<file path="config.mk">
export PLATFORM = asap7
export DESIGN_NAME = com_decoder
export DESIGN_NICKNAME = d
export VERILOG_FILES = /design/src/rtl/com_pkg.sv /design/src/rtl/sat_counter.sv /design/src/rtl/com_decoder.sv
export SDC_FILE = /design/constraint.sdc
export NUM_CORES = 1
export LEC_CHECK = 0
export BUFFER_PORTS_ARGS = -buffer_cell BUFx2_ASAP7_75t_R
export CORE_MARGIN = 0.5
export CORE_UTILIZATION = 45
export CORNER = BC
export CTS_CLUSTER_SIZE = 14
export DETAILED_ROUTE_END_ITERATION = 6
export PLACE_DENSITY = 0.71
export REMOVE_ABC_BUFFERS = 1
export SETUP_SLACK_MARGIN = 2.0
export SYNTH_ARGS = -nofsm -noshare
export SYNTH_HDL_FRONTEND = slang
export SYNTH_SLANG_ARGS = --single-unit
</file>
<file path="constraint.sdc">
# times in ps, capacitances in fF
create_clock -name clk -period 261 [get_ports clk]
set_clock_uncertainty 10 [all_clocks]
set_input_delay 26.1 -clock clk [delete_from_list [all_inputs] [get_ports clk]]
set_output_delay 26.1 -clock clk [all_outputs]
set_load 1 [all_outputs]
</file>
<file path="src/rtl/com_pkg.sv">
// Shared constants for the comparator-code decoder: code values, relation codes
// and output-stage FSM states.
package com_pkg;

  localparam logic [2:0] COM_GT = 3'b001;
  localparam logic [2:0] COM_LT = 3'b010;
  localparam logic [2:0] COM_EQ = 3'b100;

  typedef enum logic [1:0] {
    REL_EQ  = 2'b00,
    REL_GT  = 2'b01,
    REL_LT  = 2'b10,
    REL_ERR = 2'b11
  } rel_t;

  typedef enum logic {
    EMPTY = 1'b0,
    FULL  = 1'b1
  } state_t;

endpackage

</file>
<file path="src/rtl/sat_counter.sv">
// Saturating up-counter with synchronous reset and clear; clr beats inc and the
// count sticks at all ones instead of wrapping.
module sat_counter #(
  parameter int CNT_W = 8
) (
  input  logic             clk,
  input  logic             rst,
  input  logic             clr,
  input  logic             inc,
  output logic [CNT_W-1:0] count
);

  // NOTE: state registers use non-blocking assignments so every flop samples
  // pre-edge values, independent of process evaluation order.
  always_ff @(posedge clk) begin
    if (rst || clr) begin
      count <= '0;
    end else if (inc && (count != '1)) begin
      count <= count + CNT_W'(1);
    end
  end

endmodule

</file>
<file path="src/rtl/com_decoder.sv">
// Consumer of the one-hot comparator code: decodes com into max/min/relation
// behind a one-entry registered output stage and keeps saturating tallies.
// Build option: define COM_DECODER_ONEHOT_CHECK_EN for strict one-hot checking
// (illegal codes become ERR); otherwise com is priority-decoded bit0 > bit1 > bit2.
module com_decoder
  import com_pkg::*;
#(
  parameter int WIDTH = 5,
  parameter int CNT_W = 8
) (
  input  logic             clk,
  input  logic             rst,
  input  logic             in_valid,
  output logic             in_ready,
  input  logic [2:0]       com,
  input  logic [WIDTH-1:0] a,
  input  logic [WIDTH-1:0] b,
  output logic             out_valid,
  input  logic             out_ready,
  output logic [WIDTH-1:0] out_max,
  output logic [WIDTH-1:0] out_min,
  output logic [1:0]       out_rel,
  input  logic             clr,
  output logic [CNT_W-1:0] cnt_gt,
  output logic [CNT_W-1:0] cnt_lt,
  output logic [CNT_W-1:0] cnt_eq,
  output logic [CNT_W-1:0] cnt_err,
  output logic             err_sticky
);

  state_t           state, state_nxt;
  logic             accept;
  rel_t             rel_dec;
  logic [WIDTH-1:0] max_dec, min_dec;

  always_ff @(posedge clk) begin
    if (rst) state <= EMPTY;
    else     state <= state_nxt;
  end

  // NOTE: every signal written here gets a default first, so no path through
  // the block can leave a value unassigned and infer a latch.
  always_comb begin
    state_nxt = state;
    in_ready  = 1'b0;
    case (state)
      EMPTY: in_ready = 1'b1;
      FULL:  in_ready = out_ready;
      default: in_ready = 1'b0;
    endcase
    if (rst) in_ready = 1'b0;
    accept = in_valid && in_ready;
    case (state)
      EMPTY: if (accept) state_nxt = FULL;
      FULL:  if (out_ready && !in_valid) state_nxt = EMPTY;
      default: state_nxt = EMPTY;
    endcase
  end

  assign out_valid = (state == FULL);

  // Relation comes only from com; operand values are never compared.
  always_comb begin
    rel_dec = REL_EQ;
    max_dec = a;
    min_dec = a;
`ifdef COM_DECODER_ONEHOT_CHECK_EN
    case (com)
      COM_GT:  begin rel_dec = REL_GT; max_dec = a; min_dec = b; end
      COM_LT:  begin rel_dec = REL_LT; max_dec = b; min_dec = a; end
      COM_EQ:  begin rel_dec = REL_EQ; max_dec = a; min_dec = a; end
      default: begin rel_dec = REL_ERR; max_dec = '0; min_dec = '0; end
    endcase
`else
    if (com[0]) begin
      rel_dec = REL_GT; max_dec = a; min_dec = b;
    end else if (com[1]) begin
      rel_dec = REL_LT; max_dec = b; min_dec = a;
    end
`endif
  end

  always_ff @(posedge clk) begin
    if (rst) begin
      out_max <= '0;
      out_min <= '0;
      out_rel <= REL_EQ;
    end else if (accept) begin
      out_max <= max_dec;
      out_min <= min_dec;
      out_rel <= rel_dec;
    end
  end

  logic inc_err;
`ifdef COM_DECODER_ONEHOT_CHECK_EN
  assign inc_err = accept && (rel_dec == REL_ERR);

  always_ff @(posedge clk) begin
    if (rst || clr)   err_sticky <= 1'b0;
    else if (inc_err) err_sticky <= 1'b1;
  end
`else
  assign inc_err    = 1'b0;
  assign err_sticky = 1'b0;
`endif

  sat_counter #(.CNT_W(CNT_W)) u_cnt_gt (
    .clk(clk), .rst(rst), .clr(clr), .inc(accept && (rel_dec == REL_GT)), .count(cnt_gt)
  );
  sat_counter #(.CNT_W(CNT_W)) u_cnt_lt (
    .clk(clk), .rst(rst), .clr(clr), .inc(accept && (rel_dec == REL_LT)), .count(cnt_lt)
  );
  sat_counter #(.CNT_W(CNT_W)) u_cnt_eq (
    .clk(clk), .rst(rst), .clr(clr), .inc(accept && (rel_dec == REL_EQ)), .count(cnt_eq)
  );
  sat_counter #(.CNT_W(CNT_W)) u_cnt_err (
    .clk(clk), .rst(rst), .clr(clr), .inc(inc_err), .count(cnt_err)
  );

endmodule

</file>
<file path="asap7_excerpts/config.mk">
# From asap7/config.mk (excerpt)
# A value set with ?= is a default, which the design's own settings replace.
export DONT_USE_CELLS          = *x1p*_ASAP7* *xp*_ASAP7*
export DONT_USE_CELLS          += SDF* ICG*
export MIN_ROUTING_LAYER       ?= M2
export MIN_CLK_ROUTING_LAYER   ?= M4
export MAX_ROUTING_LAYER       ?= M7
</file>
<file path="asap7_excerpts/tech.lef">
# From asap7/lef/asap7_tech_1x_201209.lef (excerpt)
LAYER M2
  TYPE ROUTING ;
  DIRECTION HORIZONTAL ;
  WIDTH 0.018 ;
  PITCH 0.045 0.036 ;
END M2
LAYER M3
  TYPE ROUTING ;
  DIRECTION VERTICAL ;
  PITCH 0.036 ;
  WIDTH 0.018 ;
END M3
LAYER M4
  TYPE ROUTING ;
  DIRECTION HORIZONTAL ;
  PITCH 0.048 ;
  WIDTH 0.024 ;
END M4
LAYER M5
  TYPE ROUTING ;
  DIRECTION VERTICAL ;
  PITCH 0.048 ;
  WIDTH 0.024 ;
END M5
LAYER M6
  TYPE ROUTING ;
  DIRECTION HORIZONTAL ;
  PITCH 0.064 ;
  WIDTH 0.032 ;
END M6
LAYER M7
  TYPE ROUTING ;
  DIRECTION VERTICAL ;
  PITCH 0.064 ;
  WIDTH 0.032 ;
  TYPE ROUTING ;
  DIRECTION VERTICAL ;
END M7
# From asap7/lef/asap7sc7p5t_28_R_1x_220121a.lef (excerpt)
SITE asap7sc7p5t
  CLASS CORE ;
  SIZE 0.054 BY 0.270 ;
END asap7sc7p5t
</file>
<file path="asap7_excerpts/setRC.tcl">
# From asap7/setRC.tcl (excerpt)
# kohm/um and fF/um, for estimates until the routed wires are extracted.
set_layer_rc -layer M2 -resistance 4.62311E-02 -capacitance 1.84542E-01
set_layer_rc -layer M3 -resistance 3.63251E-02 -capacitance 1.53955E-01
set_layer_rc -layer M4 -resistance 2.03083E-02 -capacitance 1.89434E-01
set_layer_rc -layer M5 -resistance 1.93005E-02 -capacitance 1.71593E-01
set_layer_rc -layer M6 -resistance 1.18619E-02 -capacitance 1.76146E-01
set_layer_rc -layer M7 -resistance 1.25311E-02 -capacitance 1.47030E-01
set_wire_rc -signal -resistance 3.23151E-02 -capacitance 1.73323E-01
set_wire_rc -clock -resistance 5.13971E-02 -capacitance 1.44549E-01
</file>
<file path="asap7_excerpts/cells.lib">
/* Excerpt of the cell library that the flow read, with its values unchanged. It holds, for a
   selection of cell families, the type with the most instances after synthesis of the first run.
   Some cells of the worst setup path after layout of the first run are included. Some of that
   path's arcs have their delay table, with only the index points near the path's slews and loads.
   Of an arc's conditions, only those that set its delay on the path are kept. Units and nominal
   conditions, the same in each file, are given once. Other cells, attributes and tables are
   omitted. */
/* asap7/lib/NLDM/asap7sc7p5t_AO_RVT_FF_nldm_211120.lib.gz */
library (asap7sc7p5t_AO_RVT_FF_nldm_211120) {
  delay_model : table_lookup;
  capacitive_load_unit (1,ff);
  leakage_power_unit : "1pW";
  time_unit : "1ps";
  voltage_unit : "1V";
  nom_temperature : 0;
  nom_voltage : 0.77;
  operating_conditions (PVT_0P77V_0C) {
    process : 1;
    temperature : 0;
    voltage : 0.77;
  }
  lu_table_template (delay_template_7x7_x1) {
    variable_1 : input_net_transition;
    variable_2 : total_output_net_capacitance;
  }
  cell (AO21x1_ASAP7_75t_R) {
    area : 0.08748;
    leakage_power () {
      value : 82.0151;
    }
    pin (Y) {
      direction : output;
      function : "(A1 * A2) + (B)";
      timing () {
        related_pin : "A1";
        timing_sense : positive_unate;
        timing_type : combinational;
        cell_fall (delay_template_7x7_x1) {
          index_1 ("40, 80");
          index_2 ("0.72, 1.44");
          values ( \
            "22.8343, 25.0844", \
            "28.8652, 31.261" \
          );
        }
      }
    }
    pin (A1) {
      direction : input;
      capacitance : 0.620008;
    }
    pin (A2) {
      direction : input;
      capacitance : 0.634173;
    }
    pin (B) {
      direction : input;
      capacitance : 0.634463;
    }
  }
}
/* asap7/lib/NLDM/asap7sc7p5t_INVBUF_RVT_FF_nldm_220122.lib.gz */
library (asap7sc7p5t_INVBUF_RVT_FF_nldm_211120) {
  cell (BUFx2_ASAP7_75t_R) {
    area : 0.0729;
    leakage_power () {
      value : 86.9786;
    }
    pin (Y) {
      direction : output;
      function : "A";
    }
    pin (A) {
      direction : input;
      capacitance : 0.577042;
    }
  }
  cell (INVx1_ASAP7_75t_R) {
    area : 0.04374;
    leakage_power () {
      value : 32.6162;
    }
    pin (Y) {
      direction : output;
      function : "!A";
    }
    pin (A) {
      direction : input;
      capacitance : 0.683716;
    }
  }
}
/* asap7/lib/NLDM/asap7sc7p5t_OA_RVT_FF_nldm_211120.lib.gz */
library (asap7sc7p5t_OA_RVT_FF_nldm_211120) {
  lu_table_template (delay_template_7x7_x1) {
    variable_1 : input_net_transition;
    variable_2 : total_output_net_capacitance;
  }
  cell (OA211x2_ASAP7_75t_R) {
    area : 0.11664;
    leakage_power () {
      value : 109.87;
    }
    pin (Y) {
      direction : output;
      function : "(A1 * B * C) + (A2 * B * C)";
      timing () {
        related_pin : "B";
        timing_sense : positive_unate;
        timing_type : combinational;
        when : "(A1 * A2 * C)";
        cell_fall (delay_template_7x7_x1) {
          index_1 ("5, 10, 20");
          index_2 ("1.44, 2.88, 5.76");
          values ( \
            "25.5709, 28.4498, 33.0229", \
            "27.1545, 30.0301, 34.6137", \
            "30.2822, 33.1619, 37.7473" \
          );
        }
      }
    }
    pin (A1) {
      direction : input;
      capacitance : 0.541166;
    }
    pin (A2) {
      direction : input;
      capacitance : 0.570419;
    }
    pin (B) {
      direction : input;
      capacitance : 0.437017;
    }
    pin (C) {
      direction : input;
      capacitance : 0.447261;
    }
  }
}
/* asap7/lib/NLDM/asap7sc7p5t_SIMPLE_RVT_FF_nldm_211120.lib.gz */
library (asap7sc7p5t_SIMPLE_RVT_FF_nldm_250407) {
  lu_table_template (delay_template_7x7) {
    variable_1 : input_net_transition;
    variable_2 : total_output_net_capacitance;
  }
  cell (OR4x1_ASAP7_75t_R) {
    area : 0.10206;
    pin (Y) {
      direction : output;
      function : "(A) + (B) + (C) + (D)";
      timing () {
        related_pin : "A";
        timing_sense : positive_unate;
        timing_type : combinational;
        cell_fall (delay_template_7x7) {
          index_1 ("10, 20, 40");
          index_2 ("2.88, 5.76, 11.52");
          values ( \
            "30.3266, 38.2458, 52.3677", \
            "33.0125, 40.9382, 55.0602", \
            "38.0753, 46.0905, 60.2347" \
          );
        }
      }
    }
    pin (A) {
      direction : input;
      capacitance : 0.65693;
    }
    pin (B) {
      direction : input;
      capacitance : 0.613645;
    }
    pin (C) {
      direction : input;
      capacitance : 0.612334;
    }
    pin (D) {
      direction : input;
      capacitance : 0.630443;
    }
  }
  cell (OR5x1_ASAP7_75t_R) {
    area : 0.11664;
    pin (Y) {
      direction : output;
      function : "(A) + (B) + (C) + (D) + (E)";
      timing () {
        related_pin : "E";
        timing_sense : positive_unate;
        timing_type : combinational;
        cell_fall (delay_template_7x7) {
          index_1 ("20, 40, 80");
          index_2 ("5.76, 11.52, 23.04");
          values ( \
            "50.6051, 65.3382, 92.6386", \
            "53.0345, 67.7755, 95.0875", \
            "56.4203, 71.3412, 98.781" \
          );
        }
      }
    }
    pin (A) {
      direction : input;
      capacitance : 0.56734;
    }
    pin (B) {
      direction : input;
      capacitance : 0.522478;
    }
    pin (C) {
      direction : input;
      capacitance : 0.520474;
    }
    pin (D) {
      direction : input;
      capacitance : 0.52088;
    }
    pin (E) {
      direction : input;
      capacitance : 0.561649;
    }
  }
}
/* asap7/lib/NLDM/asap7sc7p5t_SEQ_RVT_FF_nldm_220123.lib */
library (asap7sc7p5t_SEQ_RVT_FF_nldm_220123) {
  lu_table_template (delay_template_7x7) {
    variable_1 : input_net_transition;
    variable_2 : total_output_net_capacitance;
  }
  cell (DFFHQNx1_ASAP7_75t_R) {
    area : 0.2916;
    leakage_power () {
      value : 150.698;
    }
    pin (QN) {
      direction : output;
      function : "IQN";
      timing () {
        related_pin : "CLK";
        timing_sense : non_unate;
        timing_type : rising_edge;
        cell_fall (delay_template_7x7) {
          index_1 ("20, 40");
          index_2 ("2.88, 5.76");
          values ( \
            "45.8049, 54.6668", \
            "49.7248, 58.5865" \
          );
        }
      }
    }
    pin (CLK) {
      direction : input;
      capacitance : 0.52201;
    }
    pin (D) {
      direction : input;
      capacitance : 0.62135;
    }
    ff (IQN,IQNN) {
      clocked_on : "CLK";
      next_state : "!D";
    }
  }
}
</file>
== Cells and area after synthesis of the first run, for the excerpt's cell types ==
{| class="wikitable"
|+ Instances and area
! cell !! number !! area (um^2)
|-
| INVx1 || 42 || 1.837
|-
| DFFHQNx1 || 37 || 10.789
|-
| AO21x1 || 23 || 2.012
|-
| BUFx2 || 19 || 1.385
|-
| OA211x2 || 17 || 1.983
|-
| OR4x1 || 13 || 1.327
|-
| OR5x1 || 3 || 0.350
|-
| other types (17) || 102 || 10.031
|-
| total || 256 || 29.714
|}

== Slew, load and delay along the final worst setup path of the first run ==
Loads are pin plus wire capacitance. Wire resistance can move a delay away from a plain table lookup.

* Path type: register -> register
* Clock arrival at the launching flip-flop: 38.9 ps

{| class="wikitable"
|+ Arc by arc
! cell !! timing arc !! edges !! wire delay to the input (ps) !! input slew (ps) !! fanout !! load (fF) !! cell delay (ps)
|-
| DFFHQNx1 || CLK -> QN || rise -> fall || 0.0 || 27.5 || 4 || 4.45 || 51.8
|-
| OR4x1 || A -> Y || fall -> fall || 0.6 || 34.0 || 5 || 4.13 || 39.8
|-
| OR5x1 || E -> Y || fall -> fall || 0.5 || 28.5 || 8 || 7.43 || 55.6
|-
| AO21x1 || A1 -> Y || fall -> fall || 0.4 || 46.8 || 1 || 0.49 || 23.1
|-
| OA211x2 || B -> Y || fall -> fall || 0.0 || 7.0 || 1 || 0.73 || 24.8
|}

* Arrival: 235.5 ps
* Required time: 291.8 ps
* Setup slack: 56.2 ps

==> summary.md, run 1 <==
| Metric | Value |
|---|---|
| Flop-to-flop setup slack | `56 ps` |
| Fin crit period | `204.8 ps` |
| Overflow after GRT | `0` |
| Final antenna-violating net count | `0` |
| Core Util, Final | `0.5649` |
| Count of final hold-check violations | `0` |
| Clock power share | `0.428` |
| Count of max-cap constraint violations | `0` |
| CP Capture Type | `register` |
| Setup TNS | `0 ps` |
| Net Sw Power | `between 0.1 and 0.15 mW` |
| Max-slew violations | `0` |
| Synthesized instance count | `~260` |
| Slew @ Worst Pin | `106.7 ps` |
| Leak pwr | `between 20 and 25 nW` |
| Post-CTS Hold Fix Bufs | `3` |
| I/O pin count | `65` |
| Initial DRC Count | `61` |
| Worst-path clk slew | `28 ps` |
| Layout cell share with drive strength beyond 1 | `0.3430` |
| DRC | `0` |
| Syn avg cell area | `0.1161 µm²` |
| H-Tree Depth | `2` |
| Synth warn | `1` |
| Gate power share | `0.113` |
| CP required | `approximately 290 ps` |
| First-pass GRT wire length | `897 µm` |
| Die footprint | `roughly 83 µm²` |
| Period utilization | `0.7845` |
| Pre-antenna DRT Iters | `3` |
| WL M3 | `245 µm` |
| Unrepaired setup endpoints after global routing | `false` |
| Chip Width | `9.125 µm` |
| Post-CTS Resized | `0` |
| Fin nets | `between 300 and 400` |
| Most common cell after layout, fill and taps aside | `BUFx2` |
| Vias in the first global route | `2178` |
| Post-Syn Area | `~30 µm²` |
| Synth top area cells | `DFFHQNx1, AO21x1, OA211x2` |
| CTS buffer count | `5` |
| Unique masters post-synth | `24` |
| Fmax | `just under 5 GHz` |
| Setup Fix Bufs, Post-CTS | `0` |
| Ant diodes | `0` |
| CP arrival | `~240 ps` |
| Commonest non-fill, non-tap cells in the layout | `BUFx2, INVx1, DFFHQNx1` |
| Floorplan core area | `between 60 and 70 µm²` |
| Tightest Hold Check Type | `input port to register` |
| P per Cell Area | `about 14000 nW/µm²` |
| Post-synthesis sequential area ratio | `0.3631` |
| Status | `finished, final reports clean` |
| Via total after detailed routing | `approximately 2.3k` |
| Clock Latency Late Sink | `~40 ps` |
| Hold_ws | `1.258 ps` |
| Final setup fails | `0` |
| HPWL after detailed placement | `398.9 µm` |
| GRT Resource Usage Total | `0.07958` |
| Worst-path maximum fanout | `8` |
| Clock Path Buffers | `2` |
| Placed Area | `about 34 µm²` |
| Clock Sinks | `37` |
| Area grow syn2layout | `19.77%` |
| Via density | `between 6 and 7` |
| M2 Wirelength | `~220 µm` |
| Reg power frac | `0.459` |
| Initial core utilization | `0.4717` |
| Largest net degree at the start of global routing | `24` |
| Startpoint types | `register` |
| Rel. slew slack | `0.6664` |
| Core Rows | `29` |
| Int Pwr | `about 0.37 mW` |
| Sw Ratio | `0.2271` |
| I/O Buffers | `54` |
| CTS tree | `done` |
| Avg WL per Cell | `approximately 1.5 µm` |
| Share of the synthesized area in the top cell type | `0.3631` |
| Root Driver | `BUFx2` |
| Final wirelength | `535 µm` |
| DR WL M4 | `43 µm` |
| Gpl congestion | `between 0.5 and 0.6` |
| Fin area | `35.59 µm²` |
| Die height | `9.125 µm` |
| Worst VDD drop | `3.536 mV` |
| Synthesis-stage register bit count | `37` |
| CP Class | `register to register` |
| Area leader, netlist | `DFFHQNx1` |
## path summary, 6_finish.rpt
path	start	to	cells after the start
max	u_cnt_gt.count[0]$_SDFFE_PP0P_	u_cnt_gt.count[3]$_SDFFE_PP0P_	4
min	rst	out_rel[0]$_SDFFE_PP0P_	3
max reg2reg	u_cnt_gt.count[0]$_SDFFE_PP0P_	u_cnt_gt.count[3]$_SDFFE_PP0P_	4
min reg2reg	u_cnt_gt.count[7]$_SDFFE_PP0P_	u_cnt_gt.count[7]$_SDFFE_PP0P_	1
## worst max-delay path, cell delays in order (launching register included)
cell and delay [ps]:
DFFHQNx1 52, OR4x1 40, OR5x1 56, AO21x1 23
OA211x2 25
## metal layers
metal  global-route usage  share of wire  vias up
M5                0.02803          0.043        0
M2                 0.1756           0.42     1193
M3                 0.1506           0.46      138
M7                      0              0        -
M6                      0              0        0
M1                      -              -      962
M4                0.03551          0.080       34
## through the flow
stage / std cells / total power [mW] / worst slack (ps)
after floorplan: 241 / 0.2648 / 52.61
after global placement: 356 / 0.2846 / 51.46
after detailed placement: 356 / 0.2847 / 50.97
after CTS: 367 / 0.4855 / 57.24
after global routing: 367 / 0.4949 / 52.74
final: 367 / 0.4845 / 56.24
## flip-flops by register name, indices dropped and copies added, names as in the netlist
signal	count
u_cnt_lt.count	8
u_cnt_gt.count	8
u_cnt_eq.count	8
out_min	5
out_max	5
out_rel	2
out_valid	1
## cells by family after synthesis
family | share of synthesized area
other | 0.001472
AND/OR/NAND/NOR | 0.3175
AO/OA/AOI/OAI | 0.1938
flip-flops | 0.3631
buffers and inverters | 0.1241
## layout make-up
type | instances | area (µm²)
inverter | 42 | 1.837
timing repair buffer | 60 | 4.418
sequential | 37 | 10.79
fill | 393 | 27.41
tie | 9 | 0.3937
multi-input combinational | 153 | 15.19
clock buffer | 8 | 1.268
tap | 58 | 1.691
## cells in the mapped netlist, drive strengths merged
library cell,n
INV,42
DFFHQN,37
AO21,23
BUF,23
OA211,17
AND3,16
NAND2,15
NOR2,13
OR4,13
OR3,12
AND2,10
AND5,8
OR2,6
OAI21,4
AOI21,3
OA21,3
OR5,3
AND4,2
AO31,2
NOR3,2
AOI211,1
TIELO,1
## power by group through the flow
| stage | combinational (mW) | sequential (mW) | clock [mW] |
|---|---|---|---|
| finish | 0.0545 | 0.223 | 0.207 |
| global route | 0.0574 | 0.223 | 0.214 |
| CTS | 0.0548 | 0.223 | 0.208 |
| detailed placement | 0.0536 | 0.231 | 0 |
| global placement | 0.0535 | 0.231 | 0 |
| floorplan | 0.0340 | 0.231 | 0 |
No activity file was read; power rests on OpenSTA's default activity.
==> run 2, diff against run 1 <==
--- a/config.mk
+++ b/config.mk
@@ -11,7 +11,7 @@
 export CORNER = BC
 export CTS_CLUSTER_SIZE = 14
 export DETAILED_ROUTE_END_ITERATION = 6
-export PLACE_DENSITY = 0.71
+export PLACE_DENSITY = 0.74
 export REMOVE_ABC_BUFFERS = 1
 export SETUP_SLACK_MARGIN = 2.0
 export SYNTH_ARGS = -nofsm -noshare
==> constraint.sdc (replaced) <==
# times in ps, capacitances in fF
create_clock -name clk -period 186 [get_ports clk]
set_clock_uncertainty 10 [all_clocks]
set_input_delay 18.6 -clock clk [delete_from_list [all_inputs] [get_ports clk]]
set_output_delay 18.6 -clock clk [all_outputs]
set_load 1 [all_outputs]
==> run 2 against run 1 <==
Effect of this change:
- critical path depth rose by 1
- register-to-register slack worse by 51 ps
- power grew 20%
- critical path type unchanged
- final cell count is 7.9% higher
- worst setup slack got worse by 51 ps
- design area rose by 5.9%
==> summary.md, run 2 (synthesis gave the netlist of run 1 again) <==
| Metric | Value |
|---|---|
| Clock Latency Late Sink | `39 ps (about the same)` |
| Worst-path cell chain | `OR2x2 -> BUFx3 -> AND5x1 -> AND5x1 -> AO21x1` |
| Layout cell share with drive strength beyond 1 | `0.3994 (+0.05637)` |
| Unrepaired setup endpoints after global routing | `true` |
| Vias in the first global route | `2370 (+8.8%)` |
| Pre-CTS setup slack | `2.701 ps (-48.27 ps)` |
| Critical path's top delay family | `simple AND/OR/NAND/NOR gates` |
| Ant diodes | `0 (unchanged)` |
| Avg WL per Cell | `1.409 µm (-3.3%)` |
| Crit-path slowest cell | `DFFHQNx1` |
| CTS tree | `done` |
| Startpoint types | `register` |
| Cell mode on critical path | `AND5x1` |
| R2R depth | `5 (+1)` |
| HPWL after detailed placement | `435.6 µm (+9.2%)` |
| Rel. slew slack | `0.8583 (+0.1919)` |
| Biggest regs | `u_cnt_eq.count x8, u_cnt_gt.count x8, u_cnt_lt.count x8` |
| I/O Buffers | `54 (unchanged)` |
| Status | `finished, final reports clean` |
| Fin nets | `355 (+8.9%)` |
| First-pass GRT wire length | `973 µm (+8.5%)` |
| Max-slew violations | `0 (unchanged)` |
| CP arrival | `202 ps (-33 ps)` |
| Final antenna-violating net count | `0 (unchanged)` |
| Fmax | `5.533 GHz (+13%)` |
| Most common cell after layout, fill and taps aside | `BUFx2` |
| Overflow after GRT | `0 (unchanged)` |
| Worst R2R End | `u_cnt_eq.count[2]$_SDFFE_PP0P_` |
| GRT Resource Usage Total | `0.08657 (+0.006987)` |
| DR WL M4 | `41 µm (-4.7%)` |
| Floorplan core area | `63.00 µm² (unchanged)` |
| Flop-to-flop setup slack | `5 ps (-51 ps)` |
| Max Used Layer | `M5` |
| Worst VDD drop | `3.610 mV (+2.1%)` |
| CP required | `207 ps (-84 ps)` |
| Initial core utilization | `0.4717 (unchanged)` |
| P per Cell Area | `15460 nW/µm² (+14%)` |
| Final setup fails | `0 (unchanged)` |
| Pre-antenna DRT Iters | `2 (-1)` |
| CP max stage delay | `46 ps (-9 ps)` |
| Worst-path clk slew | `27 ps (about the same)` |
| FILL cells | `375 (-4.6%)` |
| Core Rows | `29 (unchanged)` |
| Leak pwr | `24.80 nW (+15%)` |
| Fin area | `37.70 µm² (+5.9%)` |
| Worst-path maximum fanout | `4 (-4)` |
| Placed Area | `36.14 µm² (+6.0%)` |
| Crit path buffers/inverters | `1 (+1)` |
| Via density | `6.073 (-4.2%)` |
| Clock Sinks | `37 (unchanged)` |
| CP Capture Type | `register` |
| Gpl congestion | `0.5244 (+0.46%)` |
| Root Driver | `BUFx2` |
| Hold endpoint | `out_min[0]$_SDFFE_PP0P_` |
| WL M3 | `260 µm (+6.1%)` |
| R2R Path Start | `out_valid$_SDFF_PP0_` |
| Die footprint | `83.27 µm² (unchanged)` |
| Tightest Hold Check Type | `input port to register` |
| Period utilization | `0.9718 (+0.1872)` |
| Count of final hold-check violations | `0 (unchanged)` |
| Initial DRC Count | `24 (-61%)` |
| Final WS setup | `5.250 ps (-50.99 ps)` |
| Hold_sp | `a[0]` |
| Via total after detailed routing | `2405 (+3.4%)` |
| Largest net degree at the start of global routing | `22 (-8.3%)` |
| Fin crit period | `180.7 ps (-24.01 ps)` |
| Clock Path Buffers | `2 (unchanged)` |
| Chip Width | `9.125 µm (unchanged)` |
| Area grow syn2layout | `26.89%` |
| Core Util, Final | `0.5985 (+0.03356)` |
| I/O pin count | `65 (unchanged)` |
| CP Class | `register to register` |
| Commonest non-fill, non-tap cells in the layout | `BUFx2, INVx1, DFFHQNx1` |
| M2 Wirelength | `234 µm (+4.9%)` |
| CTS buffer count | `5 (unchanged)` |
| H-Tree Depth | `2 (unchanged)` |
| Count of max-cap constraint violations | `0 (unchanged)` |
| CP startpoint | `out_valid$_SDFF_PP0_` |
| DRC | `0 (unchanged)` |
| Final wirelength | `558 µm (+4.3%)` |
| Die height | `9.125 µm (unchanged)` |
| Instance count on the critical path | `5 (+1)` |
| Number of cells on the worst hold path | `3 (unchanged)` |
| Slew @ Worst Pin | `45.34 ps (-61.40 ps)` |
[run 2: cell count changes in the layout (fill, tap and decap cells not counted), sizes merged]
cell	before	now
BUF	68	95
INV	42	44
[run 2: power breakdown]
group	internal (mW)	total, mW	switching (mW)
registers	0.307	0.312	0.00518
logic	0.0451	0.0860	0.0408
clock network	0.0787	0.185	0.106
total	0.431	0.583	0.152
[run 2: final cells by class]
class	instances	area [µm²]	area share
timing repair buffer	89	7.057	0.1872
tap	58	1.691	0.04486
sequential	37	10.79	0.2862
clock inverter	2	0.1458	0.003867
multi-input combinational	153	15.19	0.4029
inverter	42	1.837	0.04872
tie	9	0.3937	0.01044
clock buffer	6	0.5978	0.01585
[run 2: per-layer routing]
layer | global-route usage | vias up
M1 | - | 1020
M2 | 0.1985 | 1226
M3 | 0.1643 | 123
M4 | 0.03311 | 36
M5 | 0.02703 | 0
M6 | 0 | 0
M7 | 0 | -
[run 2: worst max-delay path by stage]
stage	end	slack, ps
after floorplan	u_cnt_eq.count[6]$_SDFFE_PP0P_	-22
after CTS	u_cnt_eq.count[3]$_SDFFE_PP0P_	3
after global placement	u_cnt_eq.count[3]$_SDFFE_PP0P_	3
after detailed placement	u_cnt_eq.count[3]$_SDFFE_PP0P_	3
after global routing	u_cnt_eq.count[2]$_SDFFE_PP0P_	1
final	u_cnt_eq.count[2]$_SDFFE_PP0P_	5
[run 2: metrics by stage]
stage / hold WS [ps] / TNS (ps) / power [mW] / cells
floorplan: 4.930 / -85.80 / 0.3715 / 241
global placement: 26.84 / 0 / 0.4049 / 378
detailed placement: 27.14 / 0 / 0.4052 / 378
CTS: 0.9027 / 0 / 0.5814 / 391
global route: -0.3301 / 0 / 0.5999 / 396
finish: 1.732 / 0 / 0.5829 / 396
[run 2: tightest hold or removal path, cell delays in order]
cell	delay, ps
BUFx2	11
AO21x1	13
OA211x2	21
[run 2: timing repair]
| item | in CTS | in global routing |
|---|---|---|
| endpoints found under the setup margin | 0 | 3 |
| endpoints found under the hold margin | 6 | 3 |
| setup buffers | 0 | 2 |
| gates resized for setup | 0 | 1 |
| hold buffers | 5 | 3 |
